===== config.mk =====
export PLATFORM = asap7
export DESIGN_NAME = decode_stage
export DESIGN_NICKNAME = d
export VERILOG_FILES = /design/src/rtl/decode_stage.sv
export SDC_FILE = /design/constraint.sdc
export NUM_CORES = 1
export LEC_CHECK = 0
export BUFFER_PORTS_ARGS = -buffer_cell BUFx2_ASAP7_75t_R
export CORE_MARGIN = 0.5
export CORE_UTILIZATION = 45
export CORNER = TC
export CTS_CLUSTER_SIZE = 20
export DETAILED_ROUTE_END_ITERATION = 16
export PLACE_DENSITY_LB_ADDON = 0.12
export SLEW_MARGIN = 20
export SYNTH_ARGS = -nofsm -noshare
export SYNTH_HDL_FRONTEND = slang
export SYNTH_SLANG_ARGS = --single-unit

===== constraint.sdc =====
# times in ps, capacitances in fF
create_clock -name I_CLOCK -period 585 [get_ports I_CLOCK]
set_input_delay 117 -clock I_CLOCK [delete_from_list [all_inputs] [get_ports I_CLOCK]]
set_output_delay 117 -clock I_CLOCK [all_outputs]
set_load 1 [all_outputs]

===== src/rtl/decode_stage.sv =====
// Decode stage: splits the fetched instruction into fields, reads operands with writeback bypass,
// tracks in-flight register writers, and stalls fetch on data hazards and unresolved branches.
module decode_stage #(
    parameter int          PC_WIDTH   = 16,
    parameter int          IR_WIDTH   = 32,
    parameter int          DATA_WIDTH = 16,
    parameter int          NUM_REGS   = 16,
    parameter logic [7:0]  OP_NOP     = 8'hFF,
    parameter logic [3:0]  BR_CLASS   = 4'hB,
    parameter logic [3:0]  ST_CLASS   = 4'hA
) (
    input  logic                  I_CLOCK,
    input  logic                  I_LOCK,
    input  logic [PC_WIDTH-1:0]   I_PC,
    input  logic [IR_WIDTH-1:0]   I_IR,
    input  logic                  I_FE_Valid,
    input  logic                  I_WB_Valid,
    input  logic [3:0]            I_WB_DestReg,
    input  logic [DATA_WIDTH-1:0] I_WB_Data,
    input  logic                  I_BranchResolved,
    output logic                  O_LOCK,
    output logic [PC_WIDTH-1:0]   O_PC,
    output logic [7:0]            O_Opcode,
    output logic [3:0]            O_DestReg,
    output logic [DATA_WIDTH-1:0] O_Src1Value,
    output logic [DATA_WIDTH-1:0] O_Src2Value,
    output logic [15:0]           O_Imm,
    output logic                  O_DE_Valid,
    output logic                  O_DepStallSignal,
    output logic                  O_BranchStallSignal
);

    typedef enum logic {BR_IDLE, BR_PENDING} br_state_t;

    br_state_t br_state_q, br_state_d;

    logic [DATA_WIDTH-1:0] regs_q [NUM_REGS];
    logic [1:0]            busy_q [NUM_REGS];

    logic                  lock_q;
    logic [PC_WIDTH-1:0]   pc_q;
    logic [7:0]            opcode_q;
    logic [3:0]            dest_q;
    logic [DATA_WIDTH-1:0] src1_val_q, src2_val_q;
    logic [15:0]           imm_q;
    logic                  de_valid_q;

    logic [7:0]            opcode;
    logic [3:0]            dest, src1, src2;
    logic                  is_nop, is_br, is_st, writes_dest, reads_src2;
    logic                  src1_hazard, src2_hazard, dep_stall, issue;
    logic [DATA_WIDTH-1:0] src1_val, src2_val;

    assign opcode      = I_IR[31:24];
    assign dest        = I_IR[23:20];
    assign src1        = I_IR[19:16];
    assign src2        = I_IR[11:8];
    assign is_nop      = (opcode == OP_NOP);
    assign is_br       = (opcode[7:4] == BR_CLASS);
    assign is_st       = (opcode[7:4] == ST_CLASS);
    assign writes_dest = ~is_nop & ~is_br & ~is_st;
    assign reads_src2  = ~is_br;

    // A single outstanding writer that retires this cycle is not a hazard; its data is forwarded.
    assign src1_hazard = (busy_q[src1] != 2'd0) &&
                         !(busy_q[src1] == 2'd1 && I_WB_Valid && I_WB_DestReg == src1);
    assign src2_hazard = (busy_q[src2] != 2'd0) &&
                         !(busy_q[src2] == 2'd1 && I_WB_Valid && I_WB_DestReg == src2);
    assign src1_val    = (I_WB_Valid && I_WB_DestReg == src1) ? I_WB_Data : regs_q[src1];
    assign src2_val    = (I_WB_Valid && I_WB_DestReg == src2) ? I_WB_Data : regs_q[src2];

    assign dep_stall = I_LOCK & I_FE_Valid & ~is_nop & (src1_hazard | (reads_src2 & src2_hazard));
    assign issue     = I_FE_Valid & ~dep_stall & (br_state_q == BR_IDLE) & ~is_nop;

    always_comb begin
        br_state_d = br_state_q;
        case (br_state_q)
            BR_IDLE:    if (issue && is_br) br_state_d = BR_PENDING;
            BR_PENDING: if (I_BranchResolved) br_state_d = BR_IDLE;
            default:    br_state_d = BR_IDLE;
        endcase
    end

    always_ff @(negedge I_CLOCK) begin
        if (!I_LOCK) br_state_q <= BR_IDLE;
        else         br_state_q <= br_state_d;
    end

    // Register file and busy counters, one slice per architectural register.
    generate
        for (genvar gi = 0; gi < NUM_REGS; gi++) begin : g_reg
            logic inc, dec;
            assign inc = issue & writes_dest & (dest == 4'(gi));
            assign dec = I_WB_Valid & (I_WB_DestReg == 4'(gi));

            always_ff @(negedge I_CLOCK) begin
                if (!I_LOCK) begin
                    regs_q[gi] <= '0;
                    busy_q[gi] <= 2'd0;
                end else begin
                    if (dec) regs_q[gi] <= I_WB_Data;
                    if (inc && !dec && busy_q[gi] != 2'd3)      busy_q[gi] <= busy_q[gi] + 2'd1;
                    else if (dec && !inc && busy_q[gi] != 2'd0) busy_q[gi] <= busy_q[gi] - 2'd1;
                end
            end
        end
    endgenerate

    always_ff @(negedge I_CLOCK) begin
        lock_q <= I_LOCK;
    end

    always_ff @(negedge I_CLOCK) begin
        if (!I_LOCK) begin
            pc_q       <= '0;
            opcode_q   <= OP_NOP;
            dest_q     <= 4'd0;
            src1_val_q <= '0;
            src2_val_q <= '0;
            imm_q      <= 16'd0;
            de_valid_q <= 1'b0;
        end else if (issue) begin
            pc_q       <= I_PC;
            opcode_q   <= opcode;
            dest_q     <= dest;
            src1_val_q <= src1_val;
            src2_val_q <= src2_val;
            imm_q      <= I_IR[15:0];
            de_valid_q <= 1'b1;
        end else begin
            // Bubble: only the opcode and valid change, the rest of the latch holds.
            opcode_q   <= OP_NOP;
            de_valid_q <= 1'b0;
        end
    end

    assign O_LOCK              = lock_q;
    assign O_PC                = pc_q;
    assign O_Opcode            = opcode_q;
    assign O_DestReg           = dest_q;
    assign O_Src1Value         = src1_val_q;
    assign O_Src2Value         = src2_val_q;
    assign O_Imm               = imm_q;
    assign O_DE_Valid          = de_valid_q;
    assign O_DepStallSignal    = dep_stall;
    assign O_BranchStallSignal = (br_state_q == BR_PENDING);

endmodule


==> results.yml, run 1 <==
synth:
  yosys.area.top_type: "DFFLQNx1"
  yosys-top-cells-count: "INVx1, DFFLQNx1, OA211x2"
  synthTopCellsByArea: "DFFLQNx1, OA211x2, NAND2x1, AO22x1, INVx1"
  ys_seq_area_frac: 0.351
  synth-compound-area-share: 0.294
  synth_top_area_frac: 0.351
  ys_async_sr_fraction: 0
  synth.most_common_cell: "INVx1"
  ys_ff_latch: 367
  synthCells: 2570
  synth.avg_cell_area_sq_um: 0.119
  netlist_area_sq_um: 305
  synth_fa_ha_area_frac: 0
  yosys.area_share.xor_xnor: 0.00421
  synth_comb_area_leader: "compound AO/OA/AOI/OAI gates"
  synth_warnings: 1
  synth_flop_cell: "DFFLQNx1"
  synthSimpleGateAreaFrac: 0.233
  syn_nets: 2643
  synth.distinct_cells: 37
floorplanning:
  core_area_sq_um: 673
  dieArea_sq_um: 730
  num_rows: 96
  start_util: 0.452
  die_h_um: 27.0
  io_pins: 153
  die_w_um: 27.0
detailed_routing:
  wl_mm: 9.37
  firstDrtPassIters: 4
  drt-initial-drc-count: 674
  drcViolationCount: 0
  num_vias: 26370
  avgRoutedWirePerCell_um: 3.03
  drt-vias-per-instance: 8.53
  antenna_left: 0
critical_path:
  crit_fanout: 3
  r2r_cells: 14
  cp-start-kind: "flip-flop"
  worstPathRequired_ps: 468
  critical_path_arrival_ps: 691
  path_class: "reg2out"
  end_kind: "output pin"
  rrSetupSlack_ps: 149
cells_and_area:
  layout.nets: 2911
  fillers: 3537
  multiInputGateArea_sq_um: 165
  n_antenna_cell: 0
  drive_above_1_share: 0.388
  register_area_sq_um: 107
  syn_to_final_growth_pct: 17.6
cts:
  cts_max_level: 1
  cts_hold_buf: 0
  tritoncts: "done"
  cts_buffer_depth: 3
  clkLatencyLatePin_ps: 101
  cts_buffers: 23
  cts.sinks: 367
  clkSlewWorstSetupHoldPaths_ps: 15
  cts-root-buf: "BUFx8"
min_path:
  worstHoldPathType: "reg2reg"
  min_path_cells: 1
grt:
  grt-ovfl-total: 0
  grt_max_degree: 63
  grt_usage: 0.148
  first_global_vias: 22730
  grt_pass1_wl_mm: 13.3
run:
  max-cap-violations: 0
timing:
  finalClockSkew_ps: 9.92
  setup_violations: 190
  rsz0062_at_grt: "yes"
  setup_ws_ps: -223
  slew_violations: 0
  hold_viol_final: 0
  slew_headroom: 0.451
  tightest_slew_ps: 176
place:
  hpwl_mm: 6.09
  numPortBuffers: 152
  gp_congestion: 0.596
  pre_cts_ws_ps: -190
outcome:
  violations: "setup timing"
  status: "complete, but fails checks"
pwr:
  power_uw: 1760
  leakage_uw: 0.350
  power_density_nw_per_um2: 4920
  peakVddDrop_mv: 2.72
[kinds of logic after synthesis]
group	Yosys count
and+or+nand+nor	795
buffers and inverters	641
AOI/OAI and AO/OA	759
xor gates and xnor gates	8
DFF	367
[report_power, final]
part,internal [uW],switching (uW)
Combinational,204,191
Sequential,769,9.92
Clock,314,272
[state kept, by name, indices dropped and copies added, names as in the netlist]
| name | cells |
|---|---|
| O_DestReg | 4 |
| O_Opcode | 8 |
| O_DE_Valid | 1 |
| O_Src2Value | 16 |
| O_Imm | 16 |
| regs_q | 256 |
| O_BranchStallSignal | 1 |
| O_Src1Value | 16 |
| O_PC | 16 |
| busy_q | 32 |
| O_LOCK | 1 |
[worst max-delay path, cell delays in order, from the launching register on]
cell,delay [ps]
DFFLQNx1,70
NAND2x1,13
OA211x2,37
OA21x2,24
OR4x1,42
OA21x2,29
AO21x2,30
BUFx6f,19
AND2x4,17
BUFx6f,15
[per-layer routing]
layer | track usage | routed length [um] | vias to the layer above
M7 | 0 | 0 | -
M1 | - | - | 9601
M3 | 0.314 | 4680 | 2078
M2 | 0.351 | 3380 | 14464
M6 | 0 | 0 | 0
M5 | 0.0262 | 261 | 2
M4 | 0.0231 | 1040 | 225
[cells in the final DEF (no fill, tap or decap), types with 58 or more instances in the layout]
cell,count
INVx1,379
BUFx6f,65
AO32x1,139
OA21x2,58
DFFLQNx1,367
NAND2x1,320
OR3x1,195
OA211x2,364
BUFx2,64
AND3x1,99
BUFx3,310
AO22x1,132
[repair_timing]
item,4_1_cts,5_1_grt
pin swaps,74,49
setup buffers,41,35
cloned,18,3
setup endpoints to repair,190,190
resized for setup,225,58
[layout make-up]
type / count / area share
multi-input cells: 1562 / 0.460
repair buffers: 490 / 0.148
clock inverters: 1 / 0.000204
flip-flops and latches: 367 / 0.299
inverters: 394 / 0.0490
well taps: 241 / 0.0196
clock buffers: 36 / 0.0249
[worst paths after layout]
path                                               from                      end
worst min-delay path            busy_q[10][0]$_DFFE_NP_  busy_q[10][0]$_DFFE_NP_
worst max register to register   busy_q[1][0]$_DFFE_NP_   busy_q[4][1]$_DFFE_NP_
worst min register to register  busy_q[10][0]$_DFFE_NP_  busy_q[10][0]$_DFFE_NP_
worst max-delay path            busy_q[13][1]$_DFFE_NP_         O_DepStallSignal
[per-stage QoR]
| stage | hold WS, ps | instances | cell area, sq um | TNS (ps) | util |
|---|---|---|---|---|---|
| after floorplan | 53.7 | 2570 | 307 | -15458 | - |
| after global placement | 58.1 | 2967 | 330 | -31576 | 0.489 |
| after detailed placement | 57.8 | 2967 | 330 | -31709 | 0.489 |
| after CTS | 58.7 | 3062 | 353 | -8557 | 0.524 |
| after global routing | 60.9 | 3091 | 358 | -12383 | 0.532 |
| final | 58.0 | 3091 | 358 | -11744 | 0.532 |
No activity file was read; power rests on OpenSTA's default activity.
==> inputs of run 2 (changes only) <==
--- a/config.mk
+++ b/config.mk
@@ -5,6 +5,7 @@
 export SDC_FILE = /design/constraint.sdc
 export NUM_CORES = 1
 export LEC_CHECK = 0
+export ABC_AREA = 1
 export BUFFER_PORTS_ARGS = -buffer_cell BUFx2_ASAP7_75t_R
 export CORE_MARGIN = 0.5
 export CORE_UTILIZATION = 45
@@ -12,7 +13,7 @@
 export CTS_CLUSTER_SIZE = 20
 export DETAILED_ROUTE_END_ITERATION = 16
 export PLACE_DENSITY_LB_ADDON = 0.12
-export SLEW_MARGIN = 20
+export SLEW_MARGIN = 0
 export SYNTH_ARGS = -nofsm -noshare
 export SYNTH_HDL_FRONTEND = slang
 export SYNTH_SLANG_ARGS = --single-unit
==> run 2 against run 1 <==
Critical endpoint unchanged. Sequential power grew 2%. Count of clock-buffer cells in the layout fell by 4. The run still ends with setup timing unresolved. Final cell count rose by 2.3%. Cell area is 2.5% higher. Largest power group unchanged. Setup slack better by 55 ps. Register-to-register slack improved by 29 ps.
==> results.yml, run 2 <==
outcome:
  status: "complete, but fails checks"
  violations: "setup timing"
timing:
  tightest_slew_ps: 228
  hold_viol_final: 0
  finalClockSkew_ps: 10.4
  slew_violations: 0
  rsz0062_at_grt: "yes"
  slew_headroom: 0.288
  setup_violations: 187
  setup_ws_ps: -168
synth:
  synth_top_area_frac: 0.343
  yosys-top-cells-count: "AO21x1, DFFLQNx1, INVx1"
  yosys.area.top_type: "DFFLQNx1"
  synth.avg_cell_area_sq_um: 0.121
  syn_nets: 2654
  ys_async_sr_fraction: 0
  yosys.area_share.xor_xnor: 0.00626
  synthCells: 2581
  netlist_area_sq_um: 312
  ys_seq_area_frac: 0.343
  synth.distinct_cells: 39
  synth-compound-area-share: 0.412
  ys_ff_latch: 367
  synth_comb_area_leader: "compound AO/OA/AOI/OAI gates"
  synth_flop_cell: "DFFLQNx1"
  synth_warnings: 1
  synthSimpleGateAreaFrac: 0.128
  synthTopCellsByArea: "DFFLQNx1, AO21x1, AO22x1, OA21x2, INVx1"
  synth.most_common_cell: "AO21x1"
  synth_fa_ha_area_frac: 0
critical_path:
  path_class: "reg2out"
  worstPathRequired_ps: 468
  crit_slowest_cell: "DFFLQNx2"
  cp.buffers_inverters: 3
  path_cells: "INVx2 -> NAND2x1 -> AO21x1 -> NAND2x1 -> NAND2x1 -> AOI21x1 -> OAI21x1 -> AOI21x1 -> BUFx6f -> BUFx6f"
  max_stage_delay_ps: 77
  crit_family: "flip-flops"
  crit_top_cell: "NAND2x1"
  crit_fanout: 3
  critical_path_arrival_ps: 636
  cp-start-kind: "flip-flop"
  end_kind: "output pin"
floorplanning:
  start_util: 0.453
  io_pins: 153
  core_area_sq_um: 689
  num_rows: 97
  die_w_um: 27.3
  die_h_um: 27.3
  dieArea_sq_um: 747
cts:
  clkSlewWorstSetupHoldPaths_ps: 16
  cts.sinks: 367
  cts_buffers: 23
  cts_buffer_depth: 3
  cts_hold_buf: 0
  cts-root-buf: "BUFx8"
  clkLatencyLatePin_ps: 101
  tritoncts: "done"
  cts_max_level: 1
detailed_routing:
  avgRoutedWirePerCell_um: 3.15
  firstDrtPassIters: 4
  drcViolationCount: 0
  drt-initial-drc-count: 457
  num_vias: 26195
  antenna_left: 0
  wl_mm: 9.98
  drt-vias-per-instance: 8.28
cells_and_area:
  reg_top3: "regs_q (256), busy_q (32)"
  largest_reg_flops: 256
  layout.nets: 2983
  n_antenna_cell: 0
  layout_common_cells: "AO21x1, DFFLQNx1, BUFx3"
  stdcell_area_sq_um: 367
  layout_commonest_cell: "AO21x1"
  fin_cells: 3163
  syn_to_final_growth_pct: 17.6
  fillers: 3539
  drive_above_1_share: 0.302
  largest-register: "regs_q"
place:
  numPortBuffers: 152
  placed_area_sq_um: 341
  hpwl_mm: 6.39
  dp_cells: 3034
  gp_congestion: 0.612
run:
  max-cap-violations: 0
grt:
  grt_pass1_wl_mm: 14.1
  first_global_vias: 22911
  grt-ovfl-total: 0
  grt_max_degree: 145
  grt_usage: 0.156
min_path:
  worstHoldPathType: "reg2reg"
pwr:
  leakage_uw: 0.345
  peakVddDrop_mv: 3.08
  power_uw: 1800
  power_density_nw_per_um2: 4910
## run 2: cell count changes after synthesis, sizes merged, moves of 35 or more
cell,delta
OR2,-35
AO21,+519
OAI22,+86
NAND2,-263
OR3,-155
AO32,-138
AO22,+40
OA21,+131
AOI21,+85
NOR2,+101
OAI21,+69
OA211,-364
## run 2: metrics by stage
step	hold slack, ps	TNS [ps]	util	setup slack, ps
6_report	63.2	-8879	0.533	-168
5_1_grt	63.4	-10050	0.533	-179
4_1_cts	63.0	-6678	0.529	-168
3_5_place_dp	64.0	-31292	0.496	-170
3_3_place_gp	63.5	-30886	0.496	-167
2_1_floorplan	56.5	-12319	-	-129
## run 2: report_power, final
| group | total (uW) | switching (uW) | leakage, uW | internal (uW) |
|---|---|---|---|---|
| Sequential | 798 | 21.4 | 0.0811 | 776 |
| Clock | 554 | 273 | 0.0124 | 281 |
| Combinational | 450 | 233 | 0.251 | 217 |
| Total | 1800 | 527 | 0.345 | 1270 |
## run 2: worst paths after layout
kind | start | end | slack, ps | cells after the start
worst max-delay path | busy_q[1][0]$_DFFE_NP_ | O_DepStallSignal | -168 | 10
worst min-delay path | regs_q[7][6]$_SDFFCE_NN0P_ | regs_q[7][6]$_SDFFCE_NN0P_ | 63 | 1
worst max register to register | busy_q[8][1]$_SDFFCE_NN0P_ | O_Src2Value[14]$_SDFFE_NN0P_ | 177 | 17
worst min register to register | regs_q[7][6]$_SDFFCE_NN0P_ | regs_q[7][6]$_SDFFCE_NN0P_ | 63 | 1
## run 2: cells by family after synthesis
group | Yosys count
simple gates | 404
compound gates | 1206
buf+inv | 592
flops | 367
xor+xnor | 12
## run 2: layout make-up
cell class | instances | area, sq um | area share
multi-input combinational | 1622 | 172 | 0.468
timing repair buffer | 517 | 55.1 | 0.150
tap | 243 | 7.09 | 0.0193
timing repair inverter | 1 | 0.117 | 0.000318
clock buffer | 32 | 7.90 | 0.0215
sequential | 367 | 107 | 0.291
clock inverter | 3 | 0.496 | 0.00135
inverter | 378 | 17.4 | 0.0475
## run 2: timing repair
action                                  in CTS  in global routing
resized for setup                          190                 17
pin swaps                                   52                 34
gates cloned                                16                  1
setup buffers                               53                 27
endpoints found under the setup margin     187                187
## run 2: per-layer routing
metal,up-vias,GRT usage,share of wire,routed length [um]
M1,9484,-,-,-
M2,14458,0.361,0.36,3550
M3,2037,0.331,0.50,4950
M4,210,0.0406,0.13,1250
M5,6,0.0242,0.022,221
M6,0,0,0.00050,5
M7,-,0,0,0
==> inputs of run 3 (changes only) <==
==> constraint.sdc (replaced) <==
# times in ps, capacitances in fF
create_clock -name I_CLOCK -period 585 [get_ports I_CLOCK]
set_input_delay 87.75 -clock I_CLOCK [delete_from_list [all_inputs] [get_ports I_CLOCK]]
set_output_delay 87.75 -clock I_CLOCK [all_outputs]
set_load 1 [all_outputs]
==> run 3 against run 2 <==
The flow still finishes with violations (setup timing). Critical path depth unchanged. Cell area is 1.7% lower. Clock power up 5.6%. Clock skew grew 0.28 ps. Critical path type unchanged.
==> results.yml, run 3 (synthesis gave the netlist of run 2 again) <==
grt:
  first_global_vias: 22835
  grt_util_m2: 0.377
  grt-ovfl-total: 0
  grt.m3_usage: 0.340
  grt_pass1_wl_mm: 14.4
  m4_usage: 0.0349
  top_usage_layer: "M2"
  grt_usage: 0.160
  grt_max_degree: 78
place:
  numPortBuffers: 152
  hpwl_mm: 6.55
  gp_congestion: 0.624
cells_and_area:
  multiInputGateArea_sq_um: 172
  largest-register: "regs_q"
  layout_commonest_cell: "AO21x1"
  layout_common_cells: "AO21x1, DFFLQNx1, INVx1"
  reg_top3: "regs_q (256), busy_q (32)"
  register_area_sq_um: 107
  final_util: 0.524
  drive_above_1_share: 0.289
  fillers: 3662
  n_antenna_cell: 0
  syn_to_final_growth_pct: 15.6
  layout.nets: 2937
  largest_reg_flops: 256
critical_path:
  r2r_cells: 16
  path_class: "reg2out"
  crit_end: "O_DepStallSignal"
  end_kind: "output pin"
  path_cells: "BUFx3 -> NOR2x1 -> OAI21x1 -> AOI21x1 -> OAI21x1 -> AOI21x1 -> NOR2x1 -> AOI21x1 -> BUFx3 -> BUFx6f"
  rrSetupSlack_ps: 192
  crit_top_cell: "AOI21x1"
  crit_fanout: 3
  critical_path_arrival_ps: 631
  crit_slowest_cell: "DFFLQNx1"
  timing.rr.end: "busy_q[8][1]$_SDFFCE_NN0P_"
  worstPathRequired_ps: 497
  cp-start-kind: "flip-flop"
  startpoint: "busy_q[14][0]$_DFFE_NP_"
  max_stage_delay_ps: 69
  timing.rr.start: "busy_q[7][0]$_DFFE_NP_"
detailed_routing:
  drt-initial-drc-count: 521
  wl_m4_mm: 1.22
  wl_m2_mm: 3.67
  wl_mm: 10.1
  num_vias: 26131
  drt-vias-per-instance: 8.38
  firstDrtPassIters: 4
  drcViolationCount: 0
  wl_m3_mm: 5.04
  avgRoutedWirePerCell_um: 3.25
  antenna_left: 0
pwr:
  peakVddDrop_mv: 4.02
  leakage_uw: 0.333
  power_density_nw_per_um2: 5020
  power_uw: 1810
timing:
  tightest_slew_ps: 202
  finalClockSkew_ps: 10.7
  slew_violations: 0
  setup_violations: 108
  holdWs_ps: 62.7
  slew_headroom: 0.368
  rsz0062_at_grt: "yes"
  setup_ws_ps: -134
  hold_viol_final: 0
outcome:
  violations: "setup timing"
  status: "complete, but fails checks"
floorplanning:
  die_h_um: 27.3
  io_pins: 153
  dieArea_sq_um: 747
  core_area_sq_um: 689
  num_rows: 97
  die_w_um: 27.3
  start_util: 0.453
cts:
  cts_max_level: 1
  cts_buffers: 23
  tritoncts: "done"
  cts.sinks: 367
  clkSlewWorstSetupHoldPaths_ps: 17
  cts_buffer_depth: 3
  cts-root-buf: "BUFx8"
  clkLatencyLatePin_ps: 103
min_path:
  worstHoldPathType: "reg2reg"
run:
  max-cap-violations: 0
## run 3: metal layers
| layer | up-vias | share of wire |
|---|---|---|
| M1 | 9390 | - |
| M5 | 7 | 0.019 |
| M4 | 205 | 0.12 |
| M3 | 2007 | 0.50 |
| M6 | 5 | 0 |
| M2 | 14517 | 0.36 |
| M7 | - | 0.00059 |
## run 3: layout make-up
cell class,count,share of cell area
multi-input cells,1622,0.476
flip-flops and latches,367,0.297
repair buffers,471,0.134
inverters,378,0.0483
clock buffers,32,0.0236
well taps,243,0.0196
clock inverters,3,0.000889
repair inverters,1,0.000404
## run 3: per-stage QoR
stage	instances	TNS (ps)	instance area (sq um)	setup slack [ps]
after floorplan	2581	-8998	315	-99.9
after global placement	3021	-21117	339	-139
after detailed placement	3021	-21754	339	-142
after CTS	3105	-1541	359	-142
after global routing	3117	-3078	361	-146
final	3117	-2317	361	-134
## run 3: worst min path at each step
stage | endpoint | depth (start not counted) | slack [ps] | startpoint
global placement | regs_q[12][4]$_SDFFCE_NN0P_ | 1 | 63 | regs_q[12][4]$_SDFFCE_NN0P_
finish | regs_q[12][1]$_SDFFCE_NN0P_ | 1 | 63 | regs_q[12][1]$_SDFFCE_NN0P_
detailed placement | regs_q[12][14]$_SDFFCE_NN0P_ | 1 | 64 | regs_q[12][14]$_SDFFCE_NN0P_
CTS | regs_q[12][14]$_SDFFCE_NN0P_ | 1 | 63 | regs_q[12][14]$_SDFFCE_NN0P_
global route | regs_q[12][15]$_SDFFCE_NN0P_ | 1 | 65 | regs_q[12][15]$_SDFFCE_NN0P_
floorplan | busy_q[9][1]$_DFFE_NP_ | 1 | 56 | busy_q[9][1]$_DFFE_NP_
## run 3: power by group
group / switching, uW / internal, uW / leakage, uW
Combinational: 231 / 200 / 0.238
Sequential: 21.2 / 776 / 0.0812
Clock: 277 / 308 / 0.0136
## run 3: repair_timing
action                     in CTS  in global routing
gates cloned                   16                  0
hold endpoints to repair        0                  0
resized for setup             127                 23
setup buffers                  33                 14
hold buffers                    0                  0
setup endpoints to repair     107                112
pin swaps                      87                 33
## run 3: critical path: cells and delay by family, from the launching register on
family	cells	cell delay, ps
AOI/OAI and AO/OA	5	74
DFF	1	69
buffers and inverters	3	65
and+or+nand+nor	2	28
